File: src/rtl/denise_rga_sequencer_if.sv
// Register-bus signal bundle between the RGA bus side and the Denise slot sequencer.
// The master side drives the address/data slot; the slave side returns strobes and read data.
interface denise_rga_sequencer_if;
    logic        cck_pos_edge;
    logic [7:0]  rga;
    logic [15:0] db_in;
    logic [15:0] clx_db_in;
    logic        w_wregs_clx_p1;
    logic        w_rregs_clx_p1;
    logic        reg_wr_p1;
    logic [7:0]  reg_addr_p1;
    logic [15:0] reg_wdata_p1;
    logic [15:0] db_out;
    logic        db_oe;

    modport master (
        output cck_pos_edge, rga, db_in, clx_db_in,
        input  w_wregs_clx_p1, w_rregs_clx_p1, reg_wr_p1, reg_addr_p1,
               reg_wdata_p1, db_out, db_oe
    );

    modport slave (
        input  cck_pos_edge, rga, db_in, clx_db_in,
        output w_wregs_clx_p1, w_rregs_clx_p1, reg_wr_p1, reg_addr_p1,
               reg_wdata_p1, db_out, db_oe
    );
endinterface

File: src/rtl/denise_rga_sequencer.sv
// Denise register-bus front end: classifies each CCK slot from RGA and produces
// the one-slot-delayed write/read strobes, the read-data mux and the DB output enable.
module denise_rga_sequencer #(
    parameter logic [15:0] DENISE_ID     = 16'h00FC,
    parameter logic [7:0]  RGA_IDLE      = 8'hFF,
    parameter logic [7:0]  ADDR_CLXDAT   = 8'h07,
    parameter logic [7:0]  ADDR_CLXCON   = 8'h4C,
    parameter logic [7:0]  ADDR_DENISEID = 8'h3E,
    parameter logic [7:0]  FOREIGN_LIMIT = 8'h10
) (
    input  logic                          clk,
    input  logic                          rst_n,
    denise_rga_sequencer_if.slave         bus
);

    typedef enum logic [1:0] {
        ST_IDLE,
        ST_WR,
        ST_RD_CLX,
        ST_RD_ID
    } slot_t;

    slot_t state;
    slot_t slot_class;

    // Priority decode: idle code first, then the two reads Denise answers,
    // then low addresses owned by other chips, everything else is a write.
    always_comb begin
        slot_class = ST_IDLE;
        if (bus.rga == RGA_IDLE)
            slot_class = ST_IDLE;
        else if (bus.rga == ADDR_CLXDAT)
            slot_class = ST_RD_CLX;
        else if (bus.rga == ADDR_DENISEID)
            slot_class = ST_RD_ID;
        else if (bus.rga < FOREIGN_LIMIT)
            slot_class = ST_IDLE;
        else
            slot_class = ST_WR;
    end

    always_ff @(posedge clk or negedge rst_n) begin
        if (!rst_n) begin
            state              <= ST_IDLE;
            bus.reg_addr_p1    <= 8'h00;
            bus.reg_wdata_p1   <= 16'h0000;
            bus.reg_wr_p1      <= 1'b0;
            bus.w_wregs_clx_p1 <= 1'b0;
            bus.w_rregs_clx_p1 <= 1'b0;
            bus.db_oe          <= 1'b0;
        end else if (bus.cck_pos_edge) begin
            state              <= slot_class;
            bus.reg_addr_p1    <= bus.rga;
            bus.reg_wdata_p1   <= bus.db_in;
            bus.reg_wr_p1      <= (slot_class == ST_WR);
            bus.w_wregs_clx_p1 <= (slot_class == ST_WR) && (bus.rga == ADDR_CLXCON);
            bus.w_rregs_clx_p1 <= (slot_class == ST_RD_CLX);
            bus.db_oe          <= (slot_class == ST_RD_CLX) || (slot_class == ST_RD_ID);
        end
    end

    // CLXDAT bit 15 is unimplemented in the collision unit and always reads as 1.
    always_comb begin
        bus.db_out = 16'h0000;
        case (state)
            ST_RD_CLX: bus.db_out = {1'b1, bus.clx_db_in[14:0]};
            ST_RD_ID:  bus.db_out = DENISE_ID;
            default:   bus.db_out = 16'h0000;
        endcase
    end

endmodule

File: src/flat_wrapper.sv
// flat-port wrapper written by rule: the top's interface ports become plain ports
module denise_rga_sequencer_flat 
#(
    parameter logic [15:0] DENISE_ID     = 16'h00FC,
    parameter logic [7:0]  RGA_IDLE      = 8'hFF,
    parameter logic [7:0]  ADDR_CLXDAT   = 8'h07,
    parameter logic [7:0]  ADDR_CLXCON   = 8'h4C,
    parameter logic [7:0]  ADDR_DENISEID = 8'h3E,
    parameter logic [7:0]  FOREIGN_LIMIT = 8'h10
)
  (clk, rst_n, bus_cck_pos_edge, bus_rga, bus_db_in, bus_clx_db_in, bus_w_wregs_clx_p1, bus_w_rregs_clx_p1, bus_reg_wr_p1, bus_reg_addr_p1, bus_reg_wdata_p1, bus_db_out, bus_db_oe);
  denise_rga_sequencer_if bus_i ();
  input  logic clk;
  input  logic rst_n;
  input wire logic [$bits(bus_i.cck_pos_edge)-1:0] bus_cck_pos_edge;
  input wire logic [$bits(bus_i.rga)-1:0] bus_rga;
  input wire logic [$bits(bus_i.db_in)-1:0] bus_db_in;
  input wire logic [$bits(bus_i.clx_db_in)-1:0] bus_clx_db_in;
  output wire logic [$bits(bus_i.w_wregs_clx_p1)-1:0] bus_w_wregs_clx_p1;
  output wire logic [$bits(bus_i.w_rregs_clx_p1)-1:0] bus_w_rregs_clx_p1;
  output wire logic [$bits(bus_i.reg_wr_p1)-1:0] bus_reg_wr_p1;
  output wire logic [$bits(bus_i.reg_addr_p1)-1:0] bus_reg_addr_p1;
  output wire logic [$bits(bus_i.reg_wdata_p1)-1:0] bus_reg_wdata_p1;
  output wire logic [$bits(bus_i.db_out)-1:0] bus_db_out;
  output wire logic [$bits(bus_i.db_oe)-1:0] bus_db_oe;
  assign bus_i.cck_pos_edge = bus_cck_pos_edge;
  assign bus_i.rga = bus_rga;
  assign bus_i.db_in = bus_db_in;
  assign bus_i.clx_db_in = bus_clx_db_in;
  assign bus_w_wregs_clx_p1 = bus_i.w_wregs_clx_p1;
  assign bus_w_rregs_clx_p1 = bus_i.w_rregs_clx_p1;
  assign bus_reg_wr_p1 = bus_i.reg_wr_p1;
  assign bus_reg_addr_p1 = bus_i.reg_addr_p1;
  assign bus_reg_wdata_p1 = bus_i.reg_wdata_p1;
  assign bus_db_out = bus_i.db_out;
  assign bus_db_oe = bus_i.db_oe;
  denise_rga_sequencer #(.DENISE_ID(DENISE_ID), .RGA_IDLE(RGA_IDLE), .ADDR_CLXDAT(ADDR_CLXDAT), .ADDR_CLXCON(ADDR_CLXCON), .ADDR_DENISEID(ADDR_DENISEID), .FOREIGN_LIMIT(FOREIGN_LIMIT)) u_core (.clk(clk), .rst_n(rst_n), .bus(bus_i));
endmodule
File: config.mk
export PLATFORM = asap7
export DESIGN_NAME = denise_rga_sequencer_flat
export DESIGN_NICKNAME = d
export VERILOG_FILES = /design/src/rtl/denise_rga_sequencer_if.sv /design/src/rtl/denise_rga_sequencer.sv /design/src/flat_wrapper.sv
export SDC_FILE = /design/constraint.sdc
export NUM_CORES = 1
export LEC_CHECK = 0
export BUFFER_PORTS_ARGS = -buffer_cell BUFx2_ASAP7_75t_R
export CORE_ASPECT_RATIO = 0.75
export CORE_MARGIN = 1.5
export CORE_UTILIZATION = 42
export CORNER = TC
export DETAILED_ROUTE_END_ITERATION = 7
export GPL_TIMING_DRIVEN = 0
export PLACE_DENSITY = 0.87
export RECOVER_POWER = 100
export SLEW_MARGIN = 20
export SYNTH_ARGS = -nofsm -noshare
export SYNTH_HDL_FRONTEND = slang
export SYNTH_SLANG_ARGS = --single-unit
File: constraint.sdc
# times in ps, capacitances in fF
create_clock -name clk -period 200 [get_ports clk]
set_input_delay 60 -clock clk [delete_from_list [all_inputs] [get_ports clk]]
set_output_delay 60 -clock clk [all_outputs]
set_load 1 [all_outputs]
# == Yosys cells after proc, flatten, opt, wreduce, memory -nomap -nowiden ==
# Cells that the tools add are included.
# Widths: inputs -> output; s select.
# classes
n_lt_le_gt_ge,1
eq_ne,9
mux,5
reduce_logical,2
# ops
op,count
$pmux 16 s2,1
$eq 2x2->1 const B,4
$eq 8x3->1 const B,1
$eq 8x6->1 const B,1
$eq 8x7->1 const B,1
$eq 8x8->1 const B,1
$lt 8x5->1 const B,1
$mux 2,3
$eq 2x1->1 const B,1
$logic_and 1x1->1,1
$logic_or 1x1->1,1
$mux 1,1
# word_totals
regBits,30
input_bits,43
output_inout_bits,44
word_cells,24

# == Longest topological paths before layout ==
# logic_depth
ltp_word,7
depth_mapped,4
ltp_nobuf,3

# == Worst setup path before layout ==
# No wires, ideal clock.
# synth_path
path_kind,reg2out
from,reg u_core.state[1]
to,out bus_db_out[13]
arrival_ps,149.5
t_required_ps,140.0
slack_ps,-9.5
stages_incl_launch_ff,4
path_buffers,1
path_cell_list,DFFASRHQNx1 > INVx1 > BUFx4f > AND3x1
# synth_via
elab_chain_cells,2
word_cells_on_any_way,3
classes_between,eq/ne (2); mux (1)
# synth_lines
element,line,text
"start, declared",denise_rga_sequencer.sv:23,slot_t state;
"start signal, assigned",denise_rga_sequencer.sv:52,state <= slot_class;
$eq 2x2->1,denise_rga_sequencer.sv:65,case (state)
$pmux 16 s2 (*),denise_rga_sequencer.sv:65,
"end, declared",flat_wrapper.sv:24,output wire logic [$bits(bus_i.db_out)-1:0] bus_db_out;
# Mark *: on every way between the ends. The rest lies on a longest branch, timed or not.

# == Final worst setup path ==
# Same ends and word-level chain as after synthesis.

==> results.md <==
* Max incr delay on CP at 69 ps
* First-pass GRT wire length at 925 um
* M3 wire length at 270 um
* Outcome: finished with violations
* Slew headroom at 61.24%
* Post-route DRC at 0
* Clock sink count at 29
* Maximum vdd drop at 0.005137 V
* CP endpoint kind: primary output
* Initial Util at 43.75%
* Gpl congestion at 0.5118
* Num CTS Buffers at 5
* WL M4 at 62 um
* Design area at 33.93 um^2
* All-Layer GR Usage at 7.026%
* Die H at 9.171 um
* PwrDens at 12290 nW/um^2
* Post-route minimum period at 263.2 ps
* Number of max-slew violations in the final report at 0
* Seq/Total Area, Yosys at 51.54%
* Worst Skew at 0 ps
* CP Class: flip-flop to primary output
* Final hold vios at 0
* Failing checks: negative setup slack
* Core ar. at 48.76 um^2
* Via Count at 1904
* CTS Hold Bufs at 0
* Grt total ovfl at 0
* Highest routed layer: M5
* Vias in the first global route at 1921
* Max clock buf depth at 2
* Combinational power share at 30.8%
* Clock latency on the worst-skew pair at 49 ps
* CP Cell Sequence: INVx2 > BUFx6f > AND3x1 > BUFx3
* DPL Wire Length at 443 um
* Static Leak at 26.48 nW
* Critical path peak fanout at 10
* Mapped Area at 21.33 um^2
* Final worst setup slack at -63.16 ps
* CTS tree: done
* Seq pwr share at 36.3%
* P_sw at 0.1169 mW
* RSZ-0062 raised after global routing: yes
* Final worst-path cycle share at 131.6%
* Vias per std cell at 5.487
* Final WL at 579 um
* Cells after synthesis at 154
* Fmax at 3800 MHz
* Die X at 11.23 um
* DR WL/cell at 1.669 um
* Netlist cell types at 22
* Iter 0 DRT Violations at 41
* Final setup vio count at 44
* Post-DP Area at 30.05 um^2
* Flops & latches, synth at 29
* Die area at 103.0 um^2
* Rows at 22
* Antenna diode count at 0
* CP Launch Type: flip-flop
* CP Data Arrival Time at 203 ps
* Final nets at 345
* Largest net degree at the start of global routing at 30
* Max-cap violation count at 0
* Post-Syn Area per Cell at 0.1385 um^2
* Worst min-delay path class: input pin to async pin
* Worst Path Required at 140 ps
* WHS at 25.81 ps
* IO buf count at 85
* Yosys warns at 1
* Tightest Pin Transition at 124.0 ps
* Cell internal pwr at 0.2999 mW
* Fin cells at 347
* Setup TNS at -1093 ps
* Leading cell type in the layout, fill and taps excluded: BUFx3
* Area delta synth->final at 59.05%
* CTS clk-pin slew, worst paths at 29 ps
* 1st-pass router iterations at 2
* Switching portion of total power at 28.05%
* Share of cells above drive strength 1 at 54.79%
* Root buffer cell: BUFx2
* Slowest-stage cell, CP: DFFASRHQNx1
* Clock Power Share at 32.9%
* # IOs at 87
* Placed cells at 311
* Commonest non-fill, non-tap cells in the layout: BUFx3 (68), BUFx2 (55), INVx1 (31), DFFASRHQNx1 (29), TIEHIx1 (29)
* Routed Antenna Nets at 0
* CTS H-tree depth at 2
* Setup slack at placement at -23.55 ps
* WL M2 at 184 um
==> cells by family after synthesis <==
kind of cell,count (synthesis),share of synthesized area (%)
AO/OA/AOI/OAI,37,17.02
buffers and inverters,39,9.979
flip-flops,29,51.54
other,1,0.2051
AND/OR/NAND/NOR,48,21.26
==> power groups by stage <==
stage,sequential [mW],clock (mW),combinational [mW]
after floorplan,0.155,0,0.0553
after global placement,0.155,0,0.100
after detailed placement,0.156,0,0.101
after CTS,0.151,0.139,0.123
after global routing,0.152,0.144,0.135
final,0.151,0.137,0.128
==> synthesized netlist by cell type <==
cell	n	area (um^2)
AND2x2	27	2.362
AND3x1	10	0.8748
AND4x1	2	0.2041
AND5x1	1	0.1166
AND5x2	1	0.2916
AO21x1	25	2.187
AO21x2	1	0.1021
BUFx2	3	0.2187
BUFx3	1	0.08748
BUFx4f	1	0.1166
BUFx6f	2	0.2916
DFFASRHQNx1	29	10.99
INVx1	31	1.356
INVx2	1	0.05832
NAND2x1	2	0.1750
NOR2x1	4	0.3499
NOR3x1	1	0.1604
OA21x2	7	0.7144
OA31x2	1	0.2187
OAI21x1	1	0.1166
OAI22x1	2	0.2916
TIEHIx1	1	0.04374
==> critical path: cells and delay by family (launching register included) <==
kind	cells	cell delay (ps)
buffers and inverters	3	58
flip-flops	1	69
AND/OR/NAND/NOR	1	25
==> per-stage QoR <==
stage                     utilization, %  power [mW]
final                              69.59      0.4168
after global routing               69.59      0.4310
after CTS                          68.06      0.4128
after detailed placement           61.63      0.2572
after global placement             61.63      0.2555
after floorplan                        -      0.2103
==> final cells by class <==
cell class              instances  area [um^2]
clock buffers                   8       0.9185
well taps                      44        1.283
inverters                      32        1.414
tie cells                      29        1.268
multi-input cells              85        8.165
fillers                       295        14.83
repair buffers                113        9.273
plain buffers                   7       0.6124
flip-flops and latches         29        10.99
==> timing repair <==
| action | CTS | global route |
|---|---|---|
| pin swaps | 1 | 0 |
| gates cloned | 0 | 0 |
| endpoints found under the setup margin | 44 | 44 |
| setup buffers | 17 | 11 |
| resized for setup | 47 | 0 |
==> final timing paths <==
check                                                from                   endpoint  slack (ps)  depth (start not counted)
min in group clk                               bus_rga[6]  u_core.bus.reg_addr_p1[6]          40                          3
max in group asynchronous                           rst_n  u_core.bus.w_wregs_clx_p1         143                          1
worst min register to register  u_core.bus.w_wregs_clx_p1  u_core.bus.w_wregs_clx_p1          70                          2
worst max register to register            u_core.state[1]            u_core.state[1]          51                          3
worst min-delay path                                rst_n  u_core.bus.w_rregs_clx_p1          26                          1
worst max-delay path                      u_core.state[1]             bus_db_out[13]         -63                          4
==> state kept, by name, indices dropped and copies added (netlist names) <==
signal                     count
u_core.bus.reg_wdata_p1       16
u_core.bus.w_rregs_clx_p1      1
u_core.bus.reg_addr_p1         8
u_core.bus.w_wregs_clx_p1      1
u_core.bus.reg_wr_p1           1
u_core.state                   2
==> per-layer routing <==
layer,vias up,GRT usage [%]
M1,749,-
M3,142,13.12
M7,-,0
M5,0,4.796
M2,951,13.12
M4,62,3.718
M6,0,0
Note: power is estimated with default switching activity, not from simulation.
